==> config.mk <==
export PLATFORM = asap7
export DESIGN_NAME = mult8_seq_ctrl_flat
export DESIGN_NICKNAME = d
export VERILOG_FILES = /design/src/rtl/mult8_seq_ctrl_if.sv /design/src/rtl/mult8_seq_ctrl.sv /design/src/flat_wrapper.sv
export SDC_FILE = /design/constraint.sdc
export NUM_CORES = 1
export LEC_CHECK = 0
export BUFFER_PORTS_ARGS = -buffer_cell BUFx2_ASAP7_75t_R
export CAP_MARGIN = 20
export CORE_ASPECT_RATIO = 2
export CORE_UTILIZATION = 34
export CORNER = WC
export DETAILED_ROUTE_END_ITERATION = 10
export PLACE_DENSITY = 0.49
export RECOVER_POWER = 50
export SLEW_MARGIN = 15
export SYNTH_ARGS = -nofsm -noshare
export SYNTH_HDL_FRONTEND = slang
export SYNTH_SLANG_ARGS = --single-unit
==> constraint.sdc <==
# times in ps, capacitances in fF
create_clock -name clk -period 2730 [get_ports clk]
set_input_delay 546 -clock clk [delete_from_list [all_inputs] [get_ports clk]]
set_output_delay 546 -clock clk [all_outputs]
set_load 10 [all_outputs]
==> src/rtl/mult8_seq_ctrl_if.sv <==
// ----------------------------------------------------------------------------
// mult8_seq_ctrl_if
// Purpose : Handshake bundle between a host and the sequential 8x8 multiplier
//           controller. The operand side and the result side each use their
//           own valid/ready pair.
// Signals :
//   in_valid  host -> ctrl   operands a/b are valid
//   in_ready  ctrl -> host   controller can accept operands (IDLE)
//   a, b      host -> ctrl   8-bit unsigned operands
//   out_valid ctrl -> host   product p is valid (DONE)
//   out_ready host -> ctrl   host accepts the product
//   p         ctrl -> host   16-bit product
//   busy      ctrl -> host   controller is not idle
// Modports: master = host side, slave = controller side.
// ----------------------------------------------------------------------------
interface mult8_seq_ctrl_if;
    logic        in_valid;
    logic        in_ready;
    logic [7:0]  a;
    logic [7:0]  b;
    logic        out_valid;
    logic        out_ready;
    logic [15:0] p;
    logic        busy;

    modport master (
        output in_valid, a, b, out_ready,
        input  in_ready, out_valid, p, busy
    );

    modport slave (
        input  in_valid, a, b, out_ready,
        output in_ready, out_valid, p, busy
    );
endinterface

==> src/rtl/mult8_seq_ctrl.sv <==
// ----------------------------------------------------------------------------
// mult8_seq_ctrl
// Purpose : Computes an unsigned 8x8 -> 16-bit product by stepping one shared
//           4x4 array multiplier over the four nibble pairs and accumulating
//           the shifted partial products.
// Parameters:
//   ZERO_SKIP  1 = skip any step whose nibble pair contains a zero nibble,
//              0 = always run all four steps.
// Ports   :
//   clk   input   system clock, rising edge
//   rst   input   synchronous active-high reset
//   bus   slave   operand/result handshake (see mult8_seq_ctrl_if)
// ----------------------------------------------------------------------------

// 4x4 unsigned array multiplier: AND rows of the multiplicand gated by each
// multiplier bit, summed with the proper binary weight.
module array_mult_structural (
    input  logic [3:0] i_m,
    input  logic [3:0] i_q,
    output logic [7:0] o_product
);
    logic [3:0] w_pp0;
    logic [3:0] w_pp1;
    logic [3:0] w_pp2;
    logic [3:0] w_pp3;

    assign w_pp0 = i_m & {4{i_q[0]}};
    assign w_pp1 = i_m & {4{i_q[1]}};
    assign w_pp2 = i_m & {4{i_q[2]}};
    assign w_pp3 = i_m & {4{i_q[3]}};

    assign o_product = {4'b0000, w_pp0}
                     + {3'b000, w_pp1, 1'b0}
                     + {2'b00, w_pp2, 2'b00}
                     + {1'b0, w_pp3, 3'b000};
endmodule

module mult8_seq_ctrl #(
    parameter int ZERO_SKIP = 0
) (
    input  logic           clk,
    input  logic           rst,
    mult8_seq_ctrl_if.slave bus
);
    typedef enum logic [1:0] {
        IDLE = 2'd0,
        MUL  = 2'd1,
        DONE = 2'd2
    } state_t;

    state_t      r_state;
    state_t      w_stateNext;

    logic [7:0]  r_A;
    logic [7:0]  r_B;
    logic [15:0] r_accum;
    logic [1:0]  r_step;
    logic [3:0]  r_stepMask;

    logic [3:0]  w_enMask;
    logic [2:0]  w_firstStep;
    logic [2:0]  w_nextStep;
    logic [3:0]  w_mulM;
    logic [3:0]  w_mulQ;
    logic [7:0]  w_nibProd;
    logic [15:0] w_shiftedProd;

    // Lowest enabled step at or above 'from'. Bit 2 of the result set means
    // no enabled step remains, which is how the caller knows to finish.
    function automatic logic [2:0] findStep(input logic [3:0] mask, input logic [2:0] from);
        logic [2:0] res;
        res = 3'b100;
        for (int i = 3; i >= 0; i--) begin
            if (mask[i] && (3'(i) >= from)) begin
                res = {1'b0, 2'(i)};
            end
        end
        return res;
    endfunction

    // Step enable mask for the operands being offered. Bit n enables step n:
    // step0 = lo*lo, step1 = Ahi*Blo, step2 = Alo*Bhi, step3 = hi*hi.
    // A step with a zero nibble contributes nothing, so it may be skipped.
    always_comb begin
        w_enMask = 4'b1111;
        if (ZERO_SKIP != 0) begin
            w_enMask[0] = (bus.a[3:0] != 4'd0) && (bus.b[3:0] != 4'd0);
            w_enMask[1] = (bus.a[7:4] != 4'd0) && (bus.b[3:0] != 4'd0);
            w_enMask[2] = (bus.a[3:0] != 4'd0) && (bus.b[7:4] != 4'd0);
            w_enMask[3] = (bus.a[7:4] != 4'd0) && (bus.b[7:4] != 4'd0);
        end
    end

    assign w_firstStep = findStep(w_enMask, 3'd0);
    assign w_nextStep  = findStep(r_stepMask, {1'b0, r_step} + 3'd1);

    // Route the latched nibbles for the current step into the shared array
    // and pick the weight its product carries in the full result.
    always_comb begin
        w_mulM        = r_A[3:0];
        w_mulQ        = r_B[3:0];
        w_shiftedProd = {8'h00, w_nibProd};
        case (r_step)
            2'd0: begin
                w_mulM        = r_A[3:0];
                w_mulQ        = r_B[3:0];
                w_shiftedProd = {8'h00, w_nibProd};
            end
            2'd1: begin
                w_mulM        = r_A[7:4];
                w_mulQ        = r_B[3:0];
                w_shiftedProd = {4'h0, w_nibProd, 4'h0};
            end
            2'd2: begin
                w_mulM        = r_A[3:0];
                w_mulQ        = r_B[7:4];
                w_shiftedProd = {4'h0, w_nibProd, 4'h0};
            end
            default: begin
                w_mulM        = r_A[7:4];
                w_mulQ        = r_B[7:4];
                w_shiftedProd = {w_nibProd, 8'h00};
            end
        endcase
    end

    array_mult_structural u_mult (
        .i_m       (w_mulM),
        .i_q       (w_mulQ),
        .o_product (w_nibProd)
    );

    // State register; reset wins over any handshake or step in progress.
    always_ff @(posedge clk) begin
        if (rst) begin
            r_state <= IDLE;
        end else begin
            r_state <= w_stateNext;
        end
    end

    // Next-state logic and handshake outputs. The outputs depend on state
    // only, so in_valid/out_ready never reach in_ready/out_valid directly.
    always_comb begin
        w_stateNext   = r_state;
        bus.in_ready  = 1'b0;
        bus.out_valid = 1'b0;
        bus.busy      = 1'b1;
        case (r_state)
            IDLE: begin
                bus.in_ready = 1'b1;
                bus.busy     = 1'b0;
                if (bus.in_valid) begin
                    w_stateNext = w_firstStep[2] ? DONE : MUL;
                end
            end
            MUL: begin
                if (w_nextStep[2]) begin
                    w_stateNext = DONE;
                end
            end
            DONE: begin
                bus.out_valid = 1'b1;
                if (bus.out_ready) begin
                    w_stateNext = IDLE;
                end
            end
            default: begin
                w_stateNext = IDLE;
            end
        endcase
    end

    // Datapath: latch operands and step plan on accept, then add one shifted
    // partial product per MUL cycle. The accumulator is left alone after the
    // result handshake so p keeps the last product until the next accept.
    always_ff @(posedge clk) begin
        if (rst) begin
            r_A        <= 8'h00;
            r_B        <= 8'h00;
            r_accum    <= 16'h0000;
            r_step     <= 2'd0;
            r_stepMask <= 4'h0;
        end else begin
            case (r_state)
                IDLE: begin
                    if (bus.in_valid) begin
                        r_A        <= bus.a;
                        r_B        <= bus.b;
                        r_accum    <= 16'h0000;
                        r_step     <= w_firstStep[1:0];
                        r_stepMask <= w_enMask;
                    end
                end
                MUL: begin
                    r_accum <= r_accum + w_shiftedProd;
                    if (!w_nextStep[2]) begin
                        r_step <= w_nextStep[1:0];
                    end
                end
                default: begin
                end
            endcase
        end
    end

    assign bus.p = r_accum;
endmodule

==> src/flat_wrapper.sv <==
// flat-port wrapper written by rule: the top's interface ports become plain ports
module mult8_seq_ctrl_flat 
#(
    parameter int ZERO_SKIP = 0
)
  (clk, rst, bus_in_valid, bus_a, bus_b, bus_out_ready, bus_in_ready, bus_out_valid, bus_p, bus_busy);
  mult8_seq_ctrl_if bus_i ();
  input  logic clk;
  input  logic rst;
  input wire logic [$bits(bus_i.in_valid)-1:0] bus_in_valid;
  input wire logic [$bits(bus_i.a)-1:0] bus_a;
  input wire logic [$bits(bus_i.b)-1:0] bus_b;
  input wire logic [$bits(bus_i.out_ready)-1:0] bus_out_ready;
  output wire logic [$bits(bus_i.in_ready)-1:0] bus_in_ready;
  output wire logic [$bits(bus_i.out_valid)-1:0] bus_out_valid;
  output wire logic [$bits(bus_i.p)-1:0] bus_p;
  output wire logic [$bits(bus_i.busy)-1:0] bus_busy;
  assign bus_i.in_valid = bus_in_valid;
  assign bus_i.a = bus_a;
  assign bus_i.b = bus_b;
  assign bus_i.out_ready = bus_out_ready;
  assign bus_in_ready = bus_i.in_ready;
  assign bus_out_valid = bus_i.out_valid;
  assign bus_p = bus_i.p;
  assign bus_busy = bus_i.busy;
  mult8_seq_ctrl #(.ZERO_SKIP(ZERO_SKIP)) u_core (.clk(clk), .rst(rst), .bus(bus_i));
endmodule
* Yosys cells after proc, flatten, opt, wreduce, memory -nomap -nowiden
Index checks and enable logic that the tools add are counted.
Storage, ports and cells: input bits 20, output and inout port bits 19, logic and storage cells 60, register bits after elaboration 37
Operators by class: order comparisons 4, equality and inequality tests 8, reductions and logical operators 14, $add $sub $neg 5, mux-type cells 19, bitwise gates (word level) 4
Operators by type and width (number):
- case mux 16 bit (2 select lines) | 2
- adder 16 bit | 1
- bitwise AND 4 bit | 4
- two-way mux 16 bit | 1
- two-way mux 3 bit | 4
- two-way mux 2 bit | 5
- adder 7 x 7 -> 8 bit | 1
- two-way mux 4 bit | 2
- adder 6 x 6 -> 7 bit | 1
- adder 4 x 5 -> 6 bit | 1
- >= comparator 1 x 3 -> 1 bit, first input constant | 2
- >= comparator 2 x 3 -> 1 bit, first input constant | 2
- != test 2 bit, second input constant | 3
- case mux 2 bit (3 select lines) | 1
- AND reduction 3 bit | 2
- OR reduction 2 bit | 3
- == test 2 x 1 -> 1 bit, second input constant | 2
- == test 2 bit, second input constant | 2
- logical AND 1 bit | 4
- logical NOT 2 bit | 2
- case mux 2 bit (2 select lines) | 1
- AND reduction 2 bit | 2
- adder 2 x 1 -> 3 bit, second input constant | 1
- two-way mux 1 bit | 3
- other kinds (2) | 2

* Logic depth before layout (Yosys ltp)
Gate-level depths: netlist (run 1).
word-level depth 10, depth in mapped cells 24, mapped depth without buffers 21

* Cells and area by module
From an unflattened synthesis (run 1), not the netlist that was laid out.
Second synthesis, totals: cells, all modules 449, area total of the unflattened synthesis 52.896 µm²
By module, submodules not included:
- mult8_seq_ctrl | area each 45.038 µm², sequential area each 10.789 µm², times used 1, cells each 383
- array_mult_structural | area each 7.859 µm², sequential area each 0.000 µm², times used 1, cells each 66

* Least setup slack after synthesis (run 1)
No wires, ideal clock.
kind register -> register, start reg u_core.r_step[0], end reg u_core.r_accum[14], in the netlist u_core.bus.p[14], clock period less this slack 1306.9 ps, setup slack 1423.1 ps, data arrival time 1298.7 ps, cell stages (with the launch flop) 25, cells stage by stage DFFHQNx1 > BUFx6f > AND2x2 > AO21x1 > AO211x2 > AND3x1 > OR2x2 > FAx1 > XNOR2x2 > XNOR2x2 > FAx1 > FAx1 > AO22x1 > BUFx2 > FAx1 > INVx1 > AO32x1 > AO221x1 > OAI21x1 > AOI211x1 > OR4x2 > OA21x2 > OR4x1 > AO32x1 > BUFx3
Between the ends: longest elaborated chain between the ends 10, elaborated cells on any way between the ends 18
Ends and longest elaborated chain:
- start: declaration | RTL line mult8_seq_ctrl.sv:57 | logic [1:0] r_step;
- start signal: assignment | RTL line mult8_seq_ctrl.sv:191 | r_step <= w_firstStep[1:0];
- start signal: assignment | RTL line mult8_seq_ctrl.sv:198 | r_step <= w_nextStep[1:0];
- == test 2 bit, or another cell as far along | RTL line mult8_seq_ctrl.sv:103 | case (r_step)
- OR reduction 2 bit (no source line)
- two-way mux 4 bit | RTL line mult8_seq_ctrl.sv:103
- bitwise AND 4 bit (on tied branches) | RTL line mult8_seq_ctrl.sv:27, mult8_seq_ctrl.sv:28
- adder 4 x 5 -> 6 bit | RTL line mult8_seq_ctrl.sv:33 | + {3'b000, w_pp1, 1'b0}
- adder 6 x 6 -> 7 bit | RTL line mult8_seq_ctrl.sv:34 | + {2'b00, w_pp2, 2'b00}
- adder 7 x 7 -> 8 bit | RTL line mult8_seq_ctrl.sv:35 | + {1'b0, w_pp3, 3'b000};
- case mux 16 bit (2 select lines) * | RTL line mult8_seq_ctrl.sv:103
- adder 16 bit * | RTL line mult8_seq_ctrl.sv:196 | r_accum <= r_accum + w_shiftedProd;
- case mux 16 bit (2 select lines) * | RTL line mult8_seq_ctrl.sv:185 | case (r_state)
- end signal: assignment | RTL line mult8_seq_ctrl.sv:196
- end: declaration | RTL line mult8_seq_ctrl.sv:56 | logic [15:0] r_accum;
Every way passes the cells marked *; elsewhere a longest branch is shown, timed or not. A chain may end at the register's enable or synchronous reset.

* Final worst setup path (run 1)
start reg u_core.r_step[1], end reg u_core.r_accum[14], in the netlist u_core.bus.p[14]
The elaborated chain is that of the path after synthesis.

==> results, run 1 <==
- The sum of overflow across all layers after global routing is 0.
- The achievable clock frequency is 705 MHz.
- Of the total synthesized cell area, the portion taken by full adders, half adders and majority gates is 0.0561.
- In this run the deepest clock path goes through 2 buffers.
- For the pin with the worst max-slew slack, the measured transition is 227 ps.
- The post-synthesis share of cell area spent on xor and xnor gates is 0.0770.
- The count of buffers added on input and output ports is 38.
- After detailed routing, the M3 layer carries 708 µm of wire.
- Adding up every negative setup slack in the final design gives 0 ps.
- Of the cells placed in the final design, the portion with a size suffix greater than 1 is 0.461.
- After layout, the minimum clock period comes to 1418 ps.
- The combined flip-flop and latch cell area is 10.8 µm².
- The net count after synthesis is 438.
- The initial standard-cell utilization of the core is 0.346.
- In this run the post-CTS setup repair buffer count came out at 0.
- The vias after detailed routing is 3549.
- In this run the cell area of the synthesized design comes to 50.2 µm².
- Clock tree synthesis found a total of 37 sinks.
- In this run the standard cell core region covers 145 µm².
- After detailed routing, the average wire length per cell comes to 2.09 µm.
- The power per standard cell area is 649 nW/µm².
- The run finished with clean final reports.
- The number of global-route vias before repair was 3500.
- For this block, the initial DRC count from the detailed router was 63.
- The clock network latency to the later pin of the worst-skew pair is 86 ps.
- Entering global routing, the biggest net connects 36 pins.
- TritonCTS built the clock tree.
- In this run the worst path has a maximum fanout of 15.
- The post-cts repair resize count is 0.
- The multi-input logic area is 34.5 µm².
- The overall fraction of global-route tracks in use is 0.0710.
- Setup repair after global routing left no endpoint under its margin.
- Routability-driven placement finished with a final weighted congestion of 0.552.
- Ranked by instance count, the synthesized netlist is headed by 39 x NAND2x1, 37 x DFFHQNx1, 33 x AND2x2.
- The final standard cell utilization of the core is 0.378.
- Yosys attributes the largest share of cell area to DFFHQNx1 22%, NAND2x1 6.8%, AND2x2 5.8%, XNOR2x2 5.8%, OA211x2 4.7%.
- The total detailed-routing wirelength is 1140 µm.
- In this run the worst hold path is classified as register to register.
- The number of different library cells used by synthesis comes to 45.
- The hold violation total from the final report is 0.
- Measured against its own limit, the worst slew margin works out to 0.292.
- The share of synthesized area in the top cell type comes to 0.215.
- The total leakage power is 0.691 µW.
- In this run, post-CTS hold repair placed 0 buffers.
- The required time at the worst-slack endpoint is 2814 ps.
- The number of routed nets with antenna violations is 0.
- Row generation in the floorplan step produced 63 rows.
- The boundary pin count is 39.
- Of the total synthesized cell area, the portion taken by AND, OR, NAND and NOR gates is 0.246.
- Dividing the detail-routed via count by the number of cells gives 6.49.
- Counting the fill cells in the layout gives 769.
- The final clock period utilization by the worst path is 0.520.
- Between clock sinks in the finished design, the worst skew comes to 7.77 ps.
- A synthesized cell averages 0.122 µm².
- The die covers 203 µm².
- The dominant combinational cell family by area after synthesis is compound AO/OA/AOI/OAI gates.
- After detailed routing, the wire length on M2 is 357 µm.
- The number of detailed-routing iterations run before antenna repair is 3.
- The level count of the clock H-tree is 2.
- STA classifies the critical path endpoint as a register.
- The number of maximum-capacitance violations is 0.
- The floorplan die height is 19.2 µm.
- The antenna cell count is 0.
- The number of CTS-inserted buffers is 5.
- Clock-pin slew was measured on the worst setup and hold paths at 45 ps.
- The max-slew violation total from the final report is 0.
- The setup-violating endpoint count in the final report is 0.
- The first global-routing pass estimated 1770 µm of wire.
- The proportion of register bits with asynchronous set or reset after synthesis is 0.
- The commonest register cell after synthesis is DFFHQNx1.
- The number of nets at the end of the flow is 448.
- Synthesis handed over a netlist of 410 instances.
- The number of synthesis warnings is 1.
- The type of the setup path with the least slack is register to register.
- The root buffer selected by CTS is BUFx4.
- The wire-length estimate of the detail-placed layout is 940 µm.
- The area fraction in compound gates after synthesis came to 0.308.
- Relative to the synthesized area, the layout overhead comes to 9.36%.
- In this run the horizontal extent of the chip is 10.6 µm.
- Wire segments on M4 add up to 55 µm in the final route.
- The dominant cell by count in the synthesized netlist is NAND2x1.
- The number of DRC violations after detailed routing is 0.
- The peak ir drop on the vdd network is 0.232 mV.
- STA classifies the critical path startpoint as a register.
- Of all cell types, the one taking the most synthesized area is DFFHQNx1.
- Synthesis inferred 37 register bits.
- For the worst setup path, the data arrival time is 1502 ps.
- The share of the Yosys chip area taken by registers is 0.215.
## per-stage QoR
step	instance area, µm²	hold slack [ps]	worst slack [ps]	instances	power [µW]
floorplan	50.2	92.0	1423	410	24.1
global placement	53.5	104	1329	539	25.0
detailed placement	53.5	105	1317	539	25.0
CTS	54.9	106	1309	547	35.9
global route	54.9	110	1247	547	36.8
finish	54.9	102	1312	547	35.6
## state kept, by name, summed over array words and instances (netlist names)
register           flops
u_core.r_state         2
u_core.r_B             8
u_core.r_A             8
u_core.bus.p          16
u_core.r_stepMask      1
u_core.r_step          2
## routing by layer
metal  track usage  vias up  share of wire
M4          0.0148       23          0.048
M5          0.0159        0          0.019
M6               0        0              0
M1               -     1411              -
M7               0        -              0
M3           0.184      125           0.62
M2           0.121     1990           0.31
## logic make-up after synthesis
logic type | count (synthesis)
buffers and inverters | 73
and+or+nand+nor | 134
xor gates and xnor gates | 24
DFF | 37
adders and majority gates | 17
AOI/OAI and AO/OA | 125
## cell usage in the layout (no fill, tap or decap), types with 13 or more instances in the layout
master and instances:
AO21x1 18, OA211x2 20, OA21x2 19, DFFHQNx1 37, XNOR2x2 18, INVx1 32, NAND2x1 39, BUFx2 40
OR3x1 13, AOI21x1 14, AND2x2 33
## path summary, 6_finish.rpt
check / from / endpoint / slack (ps) / cells past startpoint
min reg2reg: u_core.r_stepMask[0]$_SDFFE_PP0P_ / u_core.r_stepMask[0]$_SDFFE_PP0P_ / 102 / 1
min: u_core.r_stepMask[0]$_SDFFE_PP0P_ / u_core.r_stepMask[0]$_SDFFE_PP0P_ / 102 / 1
max: u_core.r_step[1]$_SDFFE_PP0P_ / u_core.bus.p[14]$_SDFFE_PP0P_ / 1312 / 20
max reg2reg: u_core.r_step[1]$_SDFFE_PP0P_ / u_core.bus.p[14]$_SDFFE_PP0P_ / 1312 / 20
## critical path, cell delays in order (launching register included)
cell and delay [ps]:
DFFHQNx1 161, INVx2 62, AOI21x1 59, AO211x2 67, AND3x1 53, OR2x2 43
FAx1 96, AND2x2 58, FAx1 68, FAx1 160, AO22x1 83, FAx1 57
INVx1 29, AO32x1 50, AO221x1 56, OAI21x1 38, AOI211x1 37, OR4x2 90
OA21x2 43, OR4x1 58, AO32x1 45
## where the power goes
part	total (µW)	internal (µW)	switching [µW]
registers	14.3	13.5	0.717
logic	10.1	4.12	5.38
clock network	11.2	5.88	5.31
## final cells by class
cell class	count	share of cell area
multi-input combinational	300	0.628
sequential	37	0.197
tap	126	0.0670
timing repair buffer	40	0.0532
inverter	36	0.0298
clock buffer	6	0.0173
clock inverter	2	0.00771
(Power assumes the default switching activity.)
==> run 2, diff against run 1 <==
- ABC_AREA: default -> 1
- PLACE_DENSITY: 0.49 -> 0.5
- clock period: 2730 -> 1280 ps (I/O delays scaled with it)
==> results, run 2 <==
- TritonCTS built the clock tree.
- The worst setup path is launched from a register.
- The post-place setup slack is 101 ps.
- Of the total synthesized cell area, the portion taken by XOR and XNOR cells is 0.0193.
- The flow ran to the end, and the final reports show no timing, DRC or antenna violations.
- The worst hold-check path type is register to register.
- In this run, CTS created clock tree buffers numbering 5.
- The transition time at the pin with the least slew margin is 242 ps.
- The arrival time at the worst endpoint is 1259 ps.
- Yosys instantiated no cell more often than INVx1.
- The required time at the worst-slack endpoint is 1339 ps.
- The beginning of the worst hold path is u_core.r_B[7]$_SDFFE_PP0P_.
- In the final timing run, aggregate negative setup slack is 0 ps.
- The time the worst path needs with I/O delays and setup is 1200 ps.
- The largest buffer count on any clock path is 2.
- The library cell used most frequently in the layout, excluding fill and tap cells, is INVx1.
- The relative slew slack is 0.245.
- The area fraction in compound gates after synthesis is 0.340.
- The region available for standard cell placement spans 169 µm².
- At the end of routability-driven placement, the weighted congestion stood at 0.562.
- The most used flip-flop cell after synthesis is DFFHQNx1.
- In this run the power density over the cells is 1180 nW/µm².
- The number of routed nets with antenna violations is 0.
- Compared with the post-synthesis result, the final layout area differs by 11.4%.
- The number of different library cells in the post-synthesis netlist is 30.
- The setup-violating endpoint count in the final report is 0.
- The worst-case hold slack is 104 ps.
- The endpoint type of the worst setup path is a register.
- Input and output buffers added on the ports amount to 38.
- The root buffer selected by CTS is BUFx4.
- The post-cts repair resize count is 0.
- Max-cap violations in this run came to 0.
- In the routed layout, each cell is associated on average with a via count of 5.98.
- The number of detailed-routing iterations run before antenna repair is 3.
- The depth of the worst hold-timing path is 2.
- In the final layout, the share of cells above drive strength 1 is 0.236.
- Across every metal layer, demand over resource in global routing totals 0.0664.
- The startpoint identified for the worst register-to-register timing path is u_core.r_step[0]$_SDFFE_PP0P_.
- In the post-synthesis netlist, the biggest area contributors are DFFHQNx1 19%, AOI21x1 12%, OAI21x1 11%, NAND2x1 11%, NOR2x1 6.9%.
- The final clock period utilization by the worst path is 0.937.
- The number of instances in the synthesized netlist is 534.
- The start point of the critical path is u_core.r_step[0]$_SDFFE_PP0P_.
- After detailed routing, the average wire length per cell comes to 1.71 µm.
- The floorplan die height is 20.5 µm.
- The peak ir drop on the vdd network is 0.558 mV.
- Synthesis produced a netlist with a net count of 562.
- The total overflow left after global routing is 0.
- The number of hold-repair buffers added at the cts stage is 0.
- The number of global-route vias before repair is 4069.
- The simple logic cell fraction of the synthesized area is 0.318.
- Setup repair after global routing left no endpoint under its margin.
- For the worst flop-to-flop path, the logic depth is 21.
- The commonest cells after synthesis are 90 x INVx1, 74 x NAND2x1, 62 x AOI21x1.
- The peak fanout along the critical path is 12.
- The register with the most flip-flops in the layout has 16 of them.
- The initial standard-cell utilization of the core is 0.345.
- The top cell type by total area after synthesis is DFFHQNx1.
- The hold violation total from the final report is 0.
- Based on the critical path, the design can be clocked at up to 833 MHz.
- The max-slew violation total from the final report was 0.
- The sequential area share after synthesis is 0.186.
- After synthesis, the largest family of logic cells by area is compound AO/OA/AOI/OAI gates.
- For this run, design rule violations remaining after detail routing come to 0.
- The die boundary width is 11.2 µm.
- After synthesis, the mean cell area works out to 0.109 µm².
- The destination of the worst register-to-register timing path is u_core.bus.p[10]$_SDFFE_PP0P_.
- The worst path meets setup with 80.0 ps of slack.
- For this run, the number of Yosys warnings is 1.
- The total leakage power is 0.804 µW.
- Detailed placement ended at an HPWL of 980 µm.
- The level count of the clock H-tree is 2.
- The number of nets at the end of the flow is 591.
- The antenna cell count is 0.
- Of the total synthesized cell area, the portion taken by full adders, half adders and majority gates is 0.0326.
- The final route contains 4187 vias.
- Entering global routing, the biggest net connects 23 pins.
- At the later pin of the worst-skew pair, clock insertion delay measures 85 ps.
- The type of the setup path with the least slack is register to register.
- The number of placement rows is 68.
- The top cell types in the final layout, fill and taps aside, are 90 x INVx1, 74 x NAND2x1, 62 x AOI21x1, 56 x OAI21x1, 46 x NOR2x1.
- Counting every sink on the clock net gives 37.
- The total detailed-routing wirelength is 1190 µm.
- The synthesized design contains 37 register bits.
- The synthesized netlist occupies a cell area of 58.1 µm².
- The clock-pin slew on the worst setup and hold paths is 43 ps.
- The die covers 230 µm².
- The share of Yosys cell area claimed by the top area cell type is 0.186.
- Clock skew on the completed layout was measured at 5.95 ps.
- The first-pass GRT wire length is 1940 µm.
- The boundary pin count is 39.
- The first routing iteration left 53 violations.
- For this run, the share of the core covered by cells in the final layout is 0.384.
- The capture endpoint of the worst hold path is u_core.r_B[7]$_SDFFE_PP0P_.
- The flop-to-flop setup slack is 80 ps.
- The proportion of register bits with asynchronous set or reset after synthesis is 0.
- The number of setup buffers added after CTS is 0.
[run 2: cell types whose count changed in the layout (fill, tap and decap cells not counted), moves of 11 or more]
cell / previous run / this run
OR3x1: 13 / 2
INVx1: 32 / 90
NAND2x1: 39 / 74
XNOR2x2: 18 / 1
OAI21x1: 11 / 56
AOI21x1: 14 / 62
OA21x2: 19 / 32
NOR2x1: 11 / 46
OA211x2: 20 / 2
[run 2: layout make-up]
| type | count | area (µm²) |
|---|---|---|
| fill | 951 | 104 |
| multi-input combinational | 381 | 41.3 |
| sequential | 37 | 10.8 |
| inverter | 98 | 4.43 |
| tap | 136 | 3.97 |
| timing repair buffer | 40 | 2.92 |
| clock buffer | 6 | 0.948 |
| clock inverter | 2 | 0.423 |
[run 2: power by group]
group          leakage, µW  switching (µW)  internal, µW
sequential          0.0986            1.19          28.8
clock               0.0218            11.6          12.6
combinational        0.684            13.6          7.87
total                0.804            26.4          49.2
[run 2: worst max path at each step]
stage / cells past startpoint / slack [ps] / endpoint
2_1_floorplan: 22 / 249 / u_core.bus.p[15]$_SDFFE_PP0P_
3_3_place_gp: 22 / 117 / u_core.bus.p[15]$_SDFFE_PP0P_
3_5_place_dp: 22 / 101 / u_core.bus.p[15]$_SDFFE_PP0P_
4_1_cts: 21 / 85 / u_core.bus.p[10]$_SDFFE_PP0P_
5_1_grt: 21 / 29 / u_core.bus.p[10]$_SDFFE_PP0P_
6_report: 21 / 80 / u_core.bus.p[10]$_SDFFE_PP0P_
[run 2: through the flow]
step / power (µW) / area, µm² / cells
floorplan: 50.7 / 58.1 / 534
finish: 76.4 / 64.7 / 700
CTS: 77.2 / 64.7 / 700
detailed placement: 53.5 / 63.4 / 692
global placement: 53.6 / 63.4 / 692
global route: 78.9 / 64.7 / 700
[run 2: worst max-delay path, cell delays in order, from the launching register on]
cell,delay [ps]
DFFHQNx1,172
INVx3,49
NAND2x1,30
NAND2x1,37
NOR2x1,61
INVx2,41
AOI21x1,35
NOR2x2,29
FAx1,94
AND3x1,47
FAx1,57
FAx1,154
AO21x1,62
OR2x2,41
NAND2x1,36
NOR2x1,40
INVx1,35
NOR3x1,44
NOR2x1,30
OAI21x1,18
AO21x1,42
AOI21x1,18
[run 2: layer usage]
metal	vias to the layer above	track usage	wire (µm)
M5	0	0.0160	27
M4	22	0.0131	54
M3	115	0.144	627
M7	-	0	0
M1	1757	-	-
M2	2293	0.147	485
M6	0	0	0
[run 2: kinds of logic (layout without fill, tap and decap cells)]
kind of cell | count (synthesis) | count (layout)
buffers and inverters | 116 | 146
AND/OR/NAND/NOR | 187 | 187
XOR/XNOR | 7 | 7
adder cells (fa/ha/maj) | 10 | 10
flip-flops | 37 | 37
AO/OA/AOI/OAI | 177 | 177
==> run 3, diff against run 2 <==
- MAX_ROUTING_LAYER: default -> M5
==> results, run 3 (synthesized netlist as in run 2, its figures left out) <==
- For this run, global-route usage on M4 was measured as 0.0110.
- The starting DRC count in detailed routing is 49.
- For this design, the slowest cell found on the critical path is DFFHQNx1.
- The worst hold-check path type is register to register.
- From left edge to right edge, the die measures 11.2 µm.
- The power per standard cell area is 1180 nW/µm².
- From bottom edge to top edge, the die measures 20.5 µm.
- Walking the worst path, the cells encountered are INVx3 > NAND2x1 > NAND2x1 > NOR2x1 > INVx2 > AOI21x1 > NOR2x2 > FAx1 > AND3x1 > FAx1 > FAx1 > AND3x1 > INVx1 > AND2x2 > AND2x2 > INVx1 > NOR3x1 > NAND2x1 > NOR3x1 > NOR3x1 > OAI21x1 > AOI21x1.
- The hold violation total from the final report is 0.
- The count of buffers added on input and output ports is 38.
- The initial utilization of the core area, before any placement, comes to 0.345.
- The CTS tree is done.
- The design internal power is 49.2 µW.
- The clock network latency to the later pin of the worst-skew pair is 85 ps.
- The overall die area is 230 µm².
- Setup repair after global routing left no endpoint under its margin.
- The antenna cell count is 0.
- The M3 demand-to-capacity share in global routing is 0.143.
- The first detailed-routing pass took 3 iterations.
- Clock skew on the completed layout was measured at 6.27 ps.
- The share of total power dissipated in combinational logic is 0.291.
- For this design, the sink count on the clock tree is 37.
- The congestion estimate from routability-driven global placement came to 0.623.
- Of the total power, the share spent switching nets is 0.343.
- For this run, the post-layout net count is 591.
- The number of maximum-capacitance violations is 0.
- STA classifies the critical path startpoint as a register.
- The critical path contains buffers and inverters numbering 4 combined.
- Of the total power, registers draw 0.394.
- Of the available clock period, the critical path in the final layout requires 0.932.
- The final layout contains routed wiring with a total length of 1200 µm.
- The achievable clock frequency is 838 MHz.
- The share of final-layout standard cells stronger than drive strength 1 is 0.236.
- The type of the setup path with the least slack is register to register.
- The worst path in the final design needs a cycle of 1194 ps, including I/O delays and setup.
- Summing over every cut layer, the via total after detailed routing is 4159.
- The first global-routing pass estimated 1950 µm of wire.
- The boundary pin count is 39.
- The endpoint type of the worst setup path is a register.
- The number of hold-repair buffers added at the cts stage is 0.
- The startpoint identified for the worst register-to-register timing path is u_core.r_step[0]$_SDFFE_PP0P_.
- The leading cell type in the layout, fill and taps excluded is INVx1.
- The start point of the critical path is u_core.r_step[0]$_SDFFE_PP0P_.
- The run finished with clean final reports.
- In this run the register-to-register setup slack is 86 ps.
- Of all nets on the critical path, the largest fanout is 12.
- The peak ir drop on the vdd network is 0.454 mV.
- The number of DRC violations after detailed routing is 0.
- Dividing the detail-routed via count by the number of cells gives 5.94.
- The final routed wire length divided by cell count is 1.71 µm.
- The core region area is 169 µm².
- Post-CTS timing repair inserted 0 buffers for setup.
- Including well taps, the total number of placed cells is 692.
- The estimated wirelength of the detail-placed design is 987 µm.
- The arrival time at the worst endpoint is 1254 ps.
- The relative slew slack is 0.247.
- The clock-pin slew on the worst setup and hold paths is 43 ps.
- The synthesis-to-layout area growth is 11.4%.
- The number of fillers in the final layout is 931.
- In this run the static leakage power is 0.804 µW.
- The number of CTS-inserted buffers is 5.
- Setup violations remaining at the end of the flow were counted as 0.
- The number of placement rows is 68.
- The share of power burned in the clock network is 0.315.
- The beginning of the worst hold path is u_core.r_B[7]$_SDFFE_PP0P_.
- The number of routed nets with antenna violations is 0.
- The transition time at the pin with the least slew margin is 241 ps.
- For this run, the number of standard cells in the final layout without fillers is 700.
- For this run, global-route usage on M2 was measured as 0.151.
- The number of global-route vias before repair is 4030.
- The flip-flop count of the largest register, all copies and words added is 16.
- The post-cts repair resize count is 0.
- On the worst path, the slowest cell contributes a delay of 170 ps.
- Among cell families on the critical path, the largest total delay comes from simple AND/OR/NAND/NOR gates.
- For the final routed database, the setup TNS stands at 0 ps.
- The required time at the worst-slack endpoint is 1341 ps.
- Summed over all layers, the global routing overflow is 0.
- In this run the deepest clock path goes through 2 buffers.
- The tree is rooted in a BUFx4.
- The overall fraction of global-route tracks in use is 0.0866.
- The largest net degree at the start of global routing is 23.
- In this run the most used layer during global routing was M2.
- In the layout the commonest cells are 90 x INVx1, 74 x NAND2x1, 62 x AOI21x1, 56 x OAI21x1, 46 x NOR2x1.
- The switching power summed over all nets is 26.1 µW.
- The level count of the clock H-tree is 2.
- The max-slew violation total from the final report is 0.
-- run 3: power by group through the flow --
stage	combinational, µW	sequential (µW)	clock (µW)
2_1_floorplan	19.9	30.9	0
3_3_place_gp	22.4	31.2	0
4_1_cts	22.4	30.0	24.7
6_report	22.1	30.0	24.0
5_1_grt	23.4	30.1	25.4
3_5_place_dp	22.4	31.2	0
-- run 3: through the flow --
| stage | power, µW | hold WS, ps | area [µm²] | worst slack [ps] | util |
|---|---|---|---|---|---|
| after floorplan | 50.7 | 98.7 | 58.1 | 249 | - |
| after global placement | 53.6 | 104 | 63.4 | 117 | 0.376 |
| after detailed placement | 53.5 | 104 | 63.4 | 96.2 | 0.376 |
| after CTS | 77.1 | 104 | 64.7 | 82.4 | 0.384 |
| after global routing | 78.9 | 106 | 64.7 | 23.1 | 0.384 |
| final | 76.1 | 103 | 64.7 | 86.5 | 0.384 |
-- run 3: worst paths after layout --
path                            depth (start not counted)                            end
worst min-delay path                                    2     u_core.r_B[7]$_SDFFE_PP0P_
worst max-delay path                                   22  u_core.bus.p[15]$_SDFFE_PP0P_
worst min register to register                          2     u_core.r_B[7]$_SDFFE_PP0P_
worst max register to register                         22  u_core.bus.p[15]$_SDFFE_PP0P_
-- run 3: worst register-to-register path: cells and delay by family (launching register included) --
family	cells	stage delay [ps]
buf+inv	4	138
compound gates	3	76
fa+ha+maj	3	293
flops	1	170
simple gates	12	492
-- run 3: final cells by class --
class / count / area [µm²] / share of cell area
multi-input combinational: 381 / 41.3 / 0.637
sequential: 37 / 10.8 / 0.167
inverter: 98 / 4.43 / 0.0685
tap: 136 / 3.97 / 0.0613
timing repair buffer: 40 / 2.92 / 0.0450
clock buffer: 6 / 0.948 / 0.0146
clock inverter: 2 / 0.423 / 0.00653
-- run 3: per-layer routing --
metal | wire, µm | vias up
M4 | 43 | 23
M5 | 25 | 0
M3 | 626 | 108
M7 | 0 | -
M6 | 0 | 0
M2 | 504 | 2271
M1 | - | 1757
